`src/rtl/uart_tx_arb_pkg.sv`:
```
// Shared types for the UART transmit-side arbiter: FSM encoding and
// watchdog counter width.
package uart_tx_arb_pkg;

  localparam int STALL_W = 16;

  typedef enum logic [1:0] {
    ST_IDLE   = 2'd0,
    ST_HDR    = 2'd1,
    ST_STREAM = 2'd2
  } state_t;

endpackage

```
`src/rtl/uart_tx_arbiter_if.sv`:
```
// Requester and transmitter-FIFO bundle seen by uart_tx_arbiter.
// A requester byte transfers on a clk_main edge where req_valid[i] & req_ready[i];
// valid may not depend on ready, and ready is only ever raised for the current owner.
interface uart_tx_arbiter_if
  import uart_tx_arb_pkg::*;
#(
  parameter int N_REQ = 4
) ();

  logic [N_REQ-1:0]   req_valid;
  logic [8*N_REQ-1:0] req_data;
  logic [N_REQ-1:0]   req_last;
  logic [N_REQ-1:0]   req_ready;
  logic               tf_full;
  logic               fifo_wr;
  logic [7:0]         tf_in;
  logic [N_REQ-1:0]   grant;
  logic               abort;
  state_t             state_dbg;

  modport slave (
    input  req_valid, req_data, req_last, tf_full,
    output req_ready, fifo_wr, tf_in, grant, abort, state_dbg
  );

  modport master (
    output req_valid, req_data, req_last, tf_full,
    input  req_ready, fifo_wr, tf_in, grant, abort, state_dbg
  );

endinterface

```
`src/rtl/uart_tx_arbiter_rr_pick.sv`:
```
// Combinational round-robin priority encoder: first set request found
// searching upward (wrapping) from last_idx+1.
module rr_pick #(
  parameter int N     = 4,
  parameter int IDX_W = (N > 1) ? $clog2(N) : 1
) (
  input  logic [N-1:0]     req,
  input  logic [IDX_W-1:0] last_idx,
  output logic             any,
  output logic [IDX_W-1:0] gidx,
  output logic [N-1:0]     onehot
);

  always_comb begin
    int               idx;
    logic [IDX_W-1:0] idx_v;
    any    = 1'b0;
    gidx   = '0;
    onehot = '0;
    idx    = 0;
    idx_v  = '0;
    for (int k = 1; k <= N; k++) begin
      idx   = (int'(last_idx) + k) % N;
      idx_v = IDX_W'(idx);
      if (!any && req[idx_v]) begin
        any           = 1'b1;
        gidx          = idx_v;
        onehot[idx_v] = 1'b1;
      end
    end
  end

endmodule

```
`src/rtl/uart_tx_arbiter.sv`:
```
// Round-robin arbiter sharing the UART TX FIFO write port among N_REQ
// byte-stream requesters, with optional source header and stall watchdog.
module uart_tx_arbiter
  import uart_tx_arb_pkg::*;
#(
  parameter int         N_REQ     = 4,
  parameter bit         HDR_EN    = 1'b1,
  parameter logic [7:0] HDR_BASE  = 8'hA0,
  parameter int         STALL_MAX = 255
) (
  input logic              clk_main,
  input logic              rst_main,
  uart_tx_arbiter_if.slave bus
);

  localparam int                   IDX_W     = $clog2(N_REQ);
  localparam logic [IDX_W-1:0]     LAST_RST  = IDX_W'(N_REQ - 1);
  localparam logic [STALL_W-1:0]   STALL_LIM = STALL_W'(STALL_MAX);

  state_t             state_q, state_d;
  logic [N_REQ-1:0]   grant_q, grant_d;
  logic [IDX_W-1:0]   gidx_q, gidx_d;
  logic [IDX_W-1:0]   last_idx_q, last_idx_d;
  logic [STALL_W-1:0] stall_q, stall_d;

  logic               pick_any;
  logic [IDX_W-1:0]   pick_idx;
  logic [N_REQ-1:0]   pick_oh;

  logic               own_valid;
  logic               own_last;
  logic [7:0]         own_data;
  logic [7:0]         hdr_byte;
  logic [STALL_W-1:0] stall_inc;

  logic               fifo_wr;
  logic [7:0]         tf_in;
  logic [N_REQ-1:0]   req_ready;
  logic               abort;

  rr_pick #(.N(N_REQ), .IDX_W(IDX_W)) u_pick (
    .req      (bus.req_valid),
    .last_idx (last_idx_q),
    .any      (pick_any),
    .gidx     (pick_idx),
    .onehot   (pick_oh)
  );

  assign own_valid = bus.req_valid[gidx_q];
  assign own_last  = bus.req_last[gidx_q];
  assign own_data  = bus.req_data[{gidx_q, 3'b000} +: 8];
  assign hdr_byte  = HDR_BASE + 8'(gidx_q);
  assign stall_inc = stall_q + 1'b1;

  always_comb begin
    state_d    = state_q;
    grant_d    = grant_q;
    gidx_d     = gidx_q;
    last_idx_d = last_idx_q;
    stall_d    = stall_q;
    fifo_wr    = 1'b0;
    tf_in      = 8'h00;
    req_ready  = '0;
    abort      = 1'b0;
    case (state_q)
      ST_IDLE: begin
        stall_d = '0;
        if (pick_any) begin
          grant_d = pick_oh;
          gidx_d  = pick_idx;
          state_d = HDR_EN ? ST_HDR : ST_STREAM;
        end
      end
      ST_HDR: begin
        stall_d = '0;
        if (!bus.tf_full) begin
          fifo_wr = 1'b1;
          tf_in   = hdr_byte;
          state_d = ST_STREAM;
        end
      end
      ST_STREAM: begin
        req_ready[gidx_q] = ~bus.tf_full;
        // A full FIFO freezes the watchdog: that stall is not the owner's fault.
        if (!bus.tf_full) begin
          if (own_valid) begin
            fifo_wr = 1'b1;
            tf_in   = own_data;
            stall_d = '0;
            if (own_last) begin
              last_idx_d = gidx_q;
              grant_d    = '0;
              state_d    = ST_IDLE;
            end
          end else if (stall_inc == STALL_LIM) begin
            abort      = 1'b1;
            last_idx_d = gidx_q;
            grant_d    = '0;
            stall_d    = '0;
            state_d    = ST_IDLE;
          end else begin
            stall_d = stall_inc;
          end
        end
      end
      default: begin
        grant_d = '0;
        state_d = ST_IDLE;
      end
    endcase
  end

  always_ff @(posedge clk_main or posedge rst_main) begin
    if (rst_main) begin
      state_q    <= ST_IDLE;
      grant_q    <= '0;
      gidx_q     <= '0;
      last_idx_q <= LAST_RST;
      stall_q    <= '0;
    end else begin
      state_q    <= state_d;
      grant_q    <= grant_d;
      gidx_q     <= gidx_d;
      last_idx_q <= last_idx_d;
      stall_q    <= stall_d;
    end
  end

  assign bus.fifo_wr   = fifo_wr;
  assign bus.tf_in     = tf_in;
  assign bus.req_ready = req_ready;
  assign bus.abort     = abort;
  assign bus.grant     = grant_q;
  assign bus.state_dbg = state_q;

endmodule

```
`src/flat_wrapper.sv`:
```
// flat-port wrapper written by rule: the top's interface ports become plain ports
module uart_tx_arbiter_flat import uart_tx_arb_pkg::*;
#(
  parameter int         N_REQ     = 4,
  parameter bit         HDR_EN    = 1'b1,
  parameter logic [7:0] HDR_BASE  = 8'hA0,
  parameter int         STALL_MAX = 255
)
  (clk_main, rst_main, bus_req_valid, bus_req_data, bus_req_last, bus_tf_full, bus_req_ready, bus_fifo_wr, bus_tf_in, bus_grant, bus_abort, bus_state_dbg);
  uart_tx_arbiter_if #(.N_REQ(N_REQ)) bus_i ();
  input logic clk_main;
  input logic rst_main;
  input wire logic [$bits(bus_i.req_valid)-1:0] bus_req_valid;
  input wire logic [$bits(bus_i.req_data)-1:0] bus_req_data;
  input wire logic [$bits(bus_i.req_last)-1:0] bus_req_last;
  input wire logic [$bits(bus_i.tf_full)-1:0] bus_tf_full;
  output wire logic [$bits(bus_i.req_ready)-1:0] bus_req_ready;
  output wire logic [$bits(bus_i.fifo_wr)-1:0] bus_fifo_wr;
  output wire logic [$bits(bus_i.tf_in)-1:0] bus_tf_in;
  output wire logic [$bits(bus_i.grant)-1:0] bus_grant;
  output wire logic [$bits(bus_i.abort)-1:0] bus_abort;
  output wire logic [$bits(bus_i.state_dbg)-1:0] bus_state_dbg;
  assign bus_i.req_valid = bus_req_valid;
  assign bus_i.req_data = bus_req_data;
  assign bus_i.req_last = bus_req_last;
  assign bus_i.tf_full = bus_tf_full;
  assign bus_req_ready = bus_i.req_ready;
  assign bus_fifo_wr = bus_i.fifo_wr;
  assign bus_tf_in = bus_i.tf_in;
  assign bus_grant = bus_i.grant;
  assign bus_abort = bus_i.abort;
  assign bus_state_dbg = bus_i.state_dbg;
  uart_tx_arbiter #(.N_REQ(N_REQ), .HDR_EN(HDR_EN), .HDR_BASE(HDR_BASE), .STALL_MAX(STALL_MAX)) u_core (.clk_main(clk_main), .rst_main(rst_main), .bus(bus_i));
endmodule
```
`config.mk`:
```
export PLATFORM = asap7
export DESIGN_NAME = uart_tx_arbiter_flat
export DESIGN_NICKNAME = d
export VERILOG_FILES = /design/src/rtl/uart_tx_arb_pkg.sv /design/src/rtl/uart_tx_arbiter_if.sv /design/src/rtl/uart_tx_arbiter_rr_pick.sv /design/src/rtl/uart_tx_arbiter.sv /design/src/flat_wrapper.sv
export SDC_FILE = /design/constraint.sdc
export NUM_CORES = 1
export LEC_CHECK = 0
export BUFFER_PORTS_ARGS = -buffer_cell BUFx3_ASAP7_75t_R
export CORE_UTILIZATION = 55
export CORNER = TC
export DETAILED_ROUTE_END_ITERATION = 8
export PLACE_DENSITY = 0.81
export SYNTH_ARGS = -nofsm -noshare
export SYNTH_HDL_FRONTEND = slang
export SYNTH_SLANG_ARGS = --single-unit
```
`constraint.sdc`:
```
# times in ps, capacitances in fF
create_clock -name clk_main -period 430 [get_ports clk_main]
set_input_delay 0 -clock clk_main [delete_from_list [all_inputs] [get_ports clk_main]]
set_output_delay 0 -clock clk_main [all_outputs]
set_load 1 [all_outputs]
```
==> metrics, run 1 <==
outcome=completed; effective utilization at floorplan=between 50 and 60%; first-pass GRT wire length=1160 um; Sw Share=a little over two fifths; worst slack, placed=48.3 ps; M4 routed WL=roughly 120 um; Synth warnings=1; port bufs=62; Seq. cell area=9.86 um^2; post-route ant nets=0; peak supply drop=0.00337 V; Mean Syn Cell Area=0.117 um^2; 1st-pass router iterations=3; Largest stage delay, worst path=82 ps; fmax=approximately 2500 MHz; mapped cell area=around 33 um^2; Detailed Place HPWL=~560 um; Seq/Total Area, Yosys=30.1%; vias=roughly 2900; Setup CP Type=reg -> out; Design Power=0.377 mW; Top Family by Delay on Critical Path=simple AND/OR/NAND/NOR gates; DR DRC count=0; WHS=between 1 and 1.5 ps; Total Wirelength=711 um; fillcell total=around 350; final setup vio count=0; core area=around 58 um^2; RSZ-0062 raised after global routing=false; setup ws final=34.9 ps; Clock Latency Late Sink=52 ps; synth unique cells=31; Max clock buf depth=2; crit path max-delay cell type=DFFASRHQNx1; HP Class=in -> async; Site Rows=28; worst slew pin tran=118 ps; Pwr Density=9220 mW/mm^2; Layout Skew=5.40 ps; Worst Path Arrival=395 ps; DR WL/cell=1.68 um; Logic pwr share=67.7%; Buf/Inv on CP=1; M3 Wirelength=330 um; P_int=0.213 mW; Tcrit/Tclk final=91.9%; CTS tree=done; number of max-cap violations=0; M2 wire length=232 um; flop2flop setup slack=~43 ps; most frequent cells in the layout=BUFx3 (66), AO21x1 (38), INVx1 (35); Final Hold Vio Count=0; # IOs=63; clock share of power=9.7%; commonest non-fill, non-tap cell in the layout=BUFx3; Clock transition at path regs=45 ps; relative slew slack=63.2%; CTS root buf=BUFx2; Max Slew Vio Count=0; area delta synth->final=24.9%; area occupied by multi-input gates=20.1 um^2; crit-path cells=OR4x2, OR4x1, OR2x4, AO21x2, OR2x2, NOR2x1, BUFx3; Cells after Synth=281; Seq cells post-synth=26; H-tree levels=1; Die ar.=approximately 94 um^2; vias in the first global route=2595; Starting DRT DRC Count=between 80 and 90; Tot GR Track Use=9.14%; antenna cells=0; CP endpoint kind=output port; P_sw=0.165 mW; sequential fraction of design power=a little under a quarter; largest net degree at the start of global routing=27; placer congestion estimate=0.547; Die Wd=9.72 um; WP data required=430 ps; GR Overflow Total=0; vias per cell=6.83; Critical Path Fanout Max=7; number of CTS-inserted buffers=3; layout cell share with drive strength beyond 1=42.0%; minimum clock period=395 ps; Leak=roughly 34 nW; Total Negative Setup Slacks=0 ps; Post-CTS Setup Bufs=0; Worst setup SP type=register; Die Y=approximately 9.7 um; fin nets=411; clock sinks=26
cell type report:
type                            count  area share [%]
Multi-Input combinational cell    203            49.1
Tap cell                           56            3.99
Timing Repair Buffer               73            15.4
Tie cell                           26            2.78
Inverter                           35            3.74
Clock buffer                        4           0.962
Sequential cell                    26            24.1
state kept, by name (all words and copies together), names as in the netlist:
name and flops:
u_core.bus.grant 4, u_core.bus.state_dbg 2, u_core.gidx_q 2, u_core.last_idx_q 2, u_core.stall_q 16
per-stage QoR:
stage	instances	cell area [um^2]	utilization, %
CTS	423	40.9	70.6
detailed placement	412	40.0	69.0
floorplan	306	33.9	-
global route	423	40.9	70.6
finish	423	40.9	70.6
global placement	412	40.0	69.0
power by group through the flow:
| stage | clock network [mW] | logic, mW | registers (mW) |
|---|---|---|---|
| 4_1_cts | 0.0365 | 0.255 | 0.0853 |
| 3_3_place_gp | 0 | 0.252 | 0.0869 |
| 5_1_grt | 0.0382 | 0.267 | 0.0867 |
| 3_5_place_dp | 0 | 0.253 | 0.0874 |
| 2_1_floorplan | 0 | 0.219 | 0.0788 |
| 6_report | 0.0366 | 0.255 | 0.0855 |
routing by layer:
layer	vias up	track usage (%)	share of wire (%)
M7	-	0	0
M6	0	0	0
M5	0	3.17	3.7
M4	27	5.95	17
M3	225	17.2	46
M2	1504	18.6	33
M1	1131	-	-
worst min-delay path, delay by kind of cell:
family                 cells  cell delay, ps
buffers and inverters      5              92
path summary, 6_finish.rpt:
check	to	cells past startpoint	start
setup / recovery	bus_abort	7	u_core.stall_q[4]$_DFFE_PP0P_
hold reg to reg	u_core.stall_q[4]$_DFFE_PP0P_	1	u_core.stall_q[4]$_DFFE_PP0P_
max in group asynchronous	u_core.last_idx_q[1]$_DFFE_PP1P_	5	rst_main
min in group clk_main	u_core.bus.state_dbg[0]$_DFFE_PP0P_	4	bus_tf_full
setup reg to reg	u_core.bus.grant[2]$_DFFE_PP0P_	7	u_core.stall_q[4]$_DFFE_PP0P_
hold / removal	u_core.bus.grant[1]$_DFFE_PP0P_	5	rst_main
timing repair:
action,in CTS,in global routing
gates resized for setup,0,0
hold buffers,7,0
endpoints found under the hold margin,35,0
cells by family after synthesis:
logic type	Yosys count	share of synthesized area, %
AOI/OAI and AO/OA	96	30.6
DFF	26	30.1
buffers and inverters	51	8.50
and+or+nand+nor	103	28.7
other	1	0.133
xor gates and xnor gates	4	1.96
cells in the mapped netlist:
cell          n  area [um^2]
AO21x1       38         3.32
INVx1        35         1.53
DFFASRHQNx1  26         9.86
AND2x2       22         1.92
OA211x2      15         1.75
BUFx2        14         1.02
NOR2x1       14         1.22
OA21x2       14         1.43
AND3x1       13         1.14
OR3x1        13         1.14
OR2x2        12         1.05
NAND2x1      11        0.962
AO21x2        7        0.714
AO32x1        7        0.816
OAI21x1       6        0.700
OR4x1         6        0.612
AND4x1        5        0.510
OAI22x1       4        0.583
AND5x1        2        0.233
AO22x1        2        0.262
AOI21x1       2        0.233
OR5x1         2        0.233
XNOR2x2       2        0.321
XOR2x2        2        0.321
BUFx3         1       0.0875
BUFx6f        1        0.146
NOR3x1        1        0.160
OA31x2        1        0.219
OR2x4         1        0.117
OR4x2         1        0.117
TIEHIx1       1       0.0437
No activity file was read; power rests on OpenSTA's default activity.
==> run 2, diff against run 1 <==
--- a/config.mk
+++ b/config.mk
@@ -6,10 +6,10 @@
 export NUM_CORES = 1
 export LEC_CHECK = 0
 export BUFFER_PORTS_ARGS = -buffer_cell BUFx3_ASAP7_75t_R
-export CORE_UTILIZATION = 55
+export CORE_UTILIZATION = 44
 export CORNER = TC
 export DETAILED_ROUTE_END_ITERATION = 8
-export PLACE_DENSITY = 0.81
+export PLACE_DENSITY = 0.68
 export SYNTH_ARGS = -nofsm -noshare
 export SYNTH_HDL_FRONTEND = slang
 export SYNTH_SLANG_ARGS = --single-unit
==> run 2 against run 1 <==
Against the previous run: the run now ends with negative hold slack unresolved; final area is 0.14% lower; worst hold slack worse by 5.4 ps; sequential power about the same; utilization shrank 14 points; non-clock buffer count is 3 lower; critical path type unchanged; maximum frequency increased by 0.62%; largest power group unchanged.
==> metrics, run 2 (same netlist as run 1, synthesis figures left out) <==
Clock transition at path regs=approximately 46 ps; relative slew slack=29.3%; Leak=33.6 nW; M2 wire length=between 200 and 300 um; Worst Path Arrival=about 400 ps; fmax=roughly 2500 MHz; # IOs=63; uppermost layer routed=M5; Top Family by Delay on Critical Path=simple AND/OR/NAND/NOR gates; antenna cells=0; Detailed Place HPWL=574 um; Max Slew Vio Count=0; peak supply drop=0.00213 V; number of max-cap violations=0; H-tree levels=1; final setup vio count=0; Total Wirelength=roughly 730 um; M3 Wirelength=343 um; effective utilization at floorplan=45.6%; Site Rows=31; CTS tree=done; Area after DPL=40.1 um^2; most frequent cells in the layout=BUFx3 (65), AO21x1 (38), INVx1 (35); clock sinks=26; core area=roughly 70 um^2; RR Startpoint=u_core.stall_q[2]$_DFFE_PP0P_; WHS=-4.17 ps; post-cts hold buffer count=5; area delta synth->final=24.7%; reg2reg end=u_core.stall_q[14]$_DFFE_PP0P_; RSZ-0062 raised after global routing=false; crit-path cells=OR4x2, OR4x1, OR2x4, AO21x2, OR2x2, NOR2x1, BUFx3; commonest non-fill, non-tap cell in the layout=BUFx3; Setup CP Type=reg -> out; Reg with most FFs=u_core.stall_q; Post-CTS Setup Bufs=0; Total Negative Setup Slacks=0 ps; Final Util=56.9%; Final Hold Vio Count=15; fillcell total=around 450; Die Y=between 10 and 15 um; CP endpoint kind=output port; port bufs=62; Design Power=approximately 0.38 mW; GR Overflow Total=0; layout cell share with drive strength beyond 1=41.5%; vias=2831; Worst setup SP type=register; DR WL/cell=1.71 um; Placed Cells incl. Taps=417; post-route ant nets=0; Clock Latency Late Sink=52 ps; minimum clock period=~400 ps; fin nets=about 410; failing checks=negative hold slack; flop2flop setup slack=44 ps; Layout Skew=5.50 ps; outcome=finished with violations; max FFs per register=16; HP Class=in -> async; Worst Reg2Reg Path Length in Cells=7; M4 routed WL=108 um; Max clock buf depth=2; 1st-pass router iterations=2; Tot GR Track Use=roughly 8.0%; DR DRC count=0; Largest stage delay, worst path=84 ps; Die ar.=about 110 um^2; Critical Path Fanout Max=7; final instance area=around 40 um^2; vias per cell=roughly 6.6; vias in the first global route=2596; worst slew pin tran=226 ps; largest net degree at the start of global routing=27; number of CTS-inserted buffers=3; Buf/Inv on CP=1; post-route insts no fill=around 430; setup ws final=37.3 ps; post-cts resize count=0; placer congestion estimate=0.554; Pwr Density=9210 mW/mm^2; Tcrit/Tclk final=between 90 and 100%; crit path max-delay cell type=DFFASRHQNx1; Starting DRT DRC Count=55; WP data required=430 ps; worst slack, placed=46.2 ps; first-pass GRT wire length=1200 um; CTS root buf=BUFx2; Die Wd=10.6 um
==> run 2: cell count changes in the layout (fill, tap and decap cells not counted) <==
cell / previous run / this run
BUFx3: 66 / 65
BUFx2: 10 / 8
==> run 2: cell type report <==
type	count	area [um^2]	area share, %
well taps	62	1.81	4.42
repair buffers	70	6.05	14.8
multi-input cells	203	20.1	49.2
clock buffers	4	0.394	0.963
inverters	35	1.53	3.75
tie cells	26	1.14	2.78
flip-flops and latches	26	9.86	24.1
==> run 2: worst max path at each step <==
stage / startpoint / end / cells after the start
after CTS: u_core.stall_q[9]$_DFFE_PP0P_ / bus_abort / 7
after detailed placement: u_core.stall_q[9]$_DFFE_PP0P_ / u_core.bus.grant[3]$_DFFE_PP0P_ / 7
after global routing: u_core.stall_q[9]$_DFFE_PP0P_ / bus_abort / 7
final: u_core.stall_q[2]$_DFFE_PP0P_ / bus_abort / 7
after global placement: u_core.stall_q[9]$_DFFE_PP0P_ / u_core.bus.grant[2]$_DFFE_PP0P_ / 7
after floorplan: u_core.stall_q[9]$_DFFE_PP0P_ / u_core.bus.grant[3]$_DFFE_PP0P_ / 8
==> run 2: routing by layer <==
metal / global-route usage [%] / vias up
M7: 0 / -
M6: 0 / 0
M5: 1.93 / 0
M4: 4.43 / 17
M3: 15.8 / 183
M2: 17.1 / 1506
M1: - / 1125
==> run 2: power breakdown <==
part / leakage [nW] / internal (mW) / total, mW / switching (mW)
clock network: 0.443 / 0.0151 / 0.0369 / 0.0218
registers: 3.94 / 0.0680 / 0.0855 / 0.0175
logic: 29.2 / 0.129 / 0.254 / 0.125
total: 33.6 / 0.212 / 0.377 / 0.164
==> run 3, diff against run 2 <==
--- a/config.mk
+++ b/config.mk
@@ -5,11 +5,11 @@
 export SDC_FILE = /design/constraint.sdc
 export NUM_CORES = 1
 export LEC_CHECK = 0
-export BUFFER_PORTS_ARGS = -buffer_cell BUFx3_ASAP7_75t_R
+export BUFFER_PORTS_ARGS = -buffer_cell BUFx4_ASAP7_75t_R
 export CORE_UTILIZATION = 44
 export CORNER = TC
 export DETAILED_ROUTE_END_ITERATION = 8
-export PLACE_DENSITY = 0.68
+export PLACE_DENSITY = 0.76
 export SYNTH_ARGS = -nofsm -noshare
 export SYNTH_HDL_FRONTEND = slang
 export SYNTH_SLANG_ARGS = --single-unit
==> run 3 against run 2 <==
Against the previous run: the run now ends clean; final area rose by 2.0%; maximum frequency decreased by 2.2%; worst hold slack better by 11 ps; critical path depth stayed put; clock-buffer cell count did not move; largest cell class unchanged.
==> metrics, run 3 (same netlist as run 1, synthesis figures left out) <==
crit path from=u_core.stall_q[9]$_DFFE_PP0P_; Tcrit/Tclk final=93.4%; number of CTS-inserted buffers=3; clock share of power=9.6%; max FFs per register=16; fmax=2490 MHz; Detailed Place HPWL=570 um; Clock transition at path regs=45 ps; post-cts resize count=0; placer congestion estimate=0.555; Critical Path Fanout Max=7; Final Hold Vio Count=0; Die ar.=about 110 um^2; post-route ant nets=0; minimum clock period=402 ps; largest net degree at the start of global routing=27; Leak=34.7 nW; Tot GR Track Use=8.14%; outcome=completed; DR WL/cell=1.68 um; antenna cells=0; Layout Skew=5.48 ps; relative slew slack=27.8%; vias=between 2000 and 3000; CTS root buf=BUFx2; 1st-pass router iterations=4; Worst Path Arrival=402 ps; Max clock buf depth=2; Worst setup SP type=register; sequential fraction of design power=23.2%; M4 routed WL=113 um; P_int=0.217 mW; RSZ-0062 raised after global routing=false; final setup vio count=0; fin nets=407; HP Class=in -> reg; DR DRC count=0; Worst Reg2Reg Path Length in Cells=7; area delta synth->final=27.2%; peak supply drop=0.00270 V; WHS Path Cells=4; Total Negative Setup Slacks=0 ps; Final Util=58.0%; H-tree levels=1; Hold EP=u_core.bus.grant[3]$_DFFE_PP0P_; M3 Wirelength=335 um; Setup CP Type=reg -> out; M2 wire length=about 250 um; flop2flop setup slack=41 ps; worst slew pin tran=231 ps; Max Slew Vio Count=0; worst slack, placed=47.5 ps; number of max-cap violations=0; WP data required=430 ps; vias in the first global route=about 2700; commonest non-fill, non-tap cell in the layout=BUFx4; P_sw=0.163 mW; port bufs=62; most frequent cells in the layout=BUFx4 (62), AO21x1 (38), INVx1 (35); Site Rows=31; Clock Latency Late Sink=between 50 and 60 ps; clock sinks=26; effective utilization at floorplan=between 40% and 50%; first-pass GRT wire length=1220 um; Total Wirelength=714 um; setup ws final=28.5 ps; Pwr Density=just over 9000 mW/mm^2; reg2reg end=u_core.bus.grant[1]$_DFFE_PP0P_; core area=71.9 um^2; vias per cell=6.72; RR Startpoint=u_core.stall_q[9]$_DFFE_PP0P_; GR Overflow Total=0; Die Y=10.6 um; # IOs=63; Sw Share=42.9%; CTS tree=done; layout cell share with drive strength beyond 1=41.3%; Die Wd=about 11 um; Logic pwr share=about 67%; CP endpoint kind=output port; Starting DRT DRC Count=around 80; Reg with most FFs=u_core.stall_q; Hold Startpoint=bus_req_valid[3]
[run 3: cell types whose count changed in the layout (fill, tap and decap cells not counted), sizes merged]
| cell | previous run | this run |
|---|---|---|
| BUF | 74 | 73 |
[run 3: worst max-delay path by stage]
| stage | to | slack, ps | cells past startpoint |
|---|---|---|---|
| final | bus_abort | 28 | 7 |
| after detailed placement | u_core.bus.grant[2]$_DFFE_PP0P_ | 47 | 7 |
| after global placement | u_core.bus.grant[3]$_DFFE_PP0P_ | 52 | 7 |
| after global routing | bus_abort | 19 | 7 |
| after CTS | bus_abort | 28 | 7 |
| after floorplan | u_core.bus.grant[3]$_DFFE_PP0P_ | 65 | 8 |
[run 3: cell type report]
cell class / count / area [um^2]
fill: 413 / 30.2
clock buffer: 4 / 0.394
tap: 62 / 1.81
inverter: 35 / 1.53
multi-input combinational: 203 / 20.1
sequential: 26 / 9.86
timing repair buffer: 69 / 6.88
tie: 26 / 1.14
[run 3: power by group through the flow]
stage / logic (mW) / registers (mW) / clock network (mW)
after CTS: 0.256 / 0.0883 / 0.0366
final: 0.256 / 0.0885 / 0.0366
after global placement: 0.254 / 0.0903 / 0
after floorplan: 0.219 / 0.0788 / 0
after detailed placement: 0.255 / 0.0904 / 0
after global routing: 0.269 / 0.0902 / 0.0382
[run 3: what timing repair did]
action                    CTS  global route
hold endpoints to repair    6             0
hold buffers                4             0
setup buffers               0             0
[run 3: per-layer routing]
| metal | GRT usage, % | vias to the layer above | part of all wire (%) |
|---|---|---|---|
| M3 | 15.7 | 182 | 47 |
| M7 | 0 | - | 0 |
| M2 | 17.1 | 1531 | 35 |
| M4 | 5.04 | 19 | 16 |
| M6 | 0 | 0 | 0 |
| M1 | - | 1123 | - |
| M5 | 1.89 | 0 | 2.1 |
[run 3: metrics by stage]
stage / instances / hold WS (ps) / power [mW] / cell area [um^2]
after floorplan: 306 / 21.3 / 0.297 / 33.9
after global placement: 417 / 53.2 / 0.344 / 41.0
after detailed placement: 417 / 53.2 / 0.345 / 41.0
after CTS: 425 / 6.19 / 0.381 / 41.7
after global routing: 425 / 6.75 / 0.398 / 41.7
final: 425 / 6.41 / 0.381 / 41.7
[run 3: critical path: stages (launching register included)]
cell	delay [ps]
DFFASRHQNx1	85
OR5x1	60
OR4x1	63
OR2x4	41
AO21x2	30
OR2x2	31
NOR2x1	13
BUFx4	26
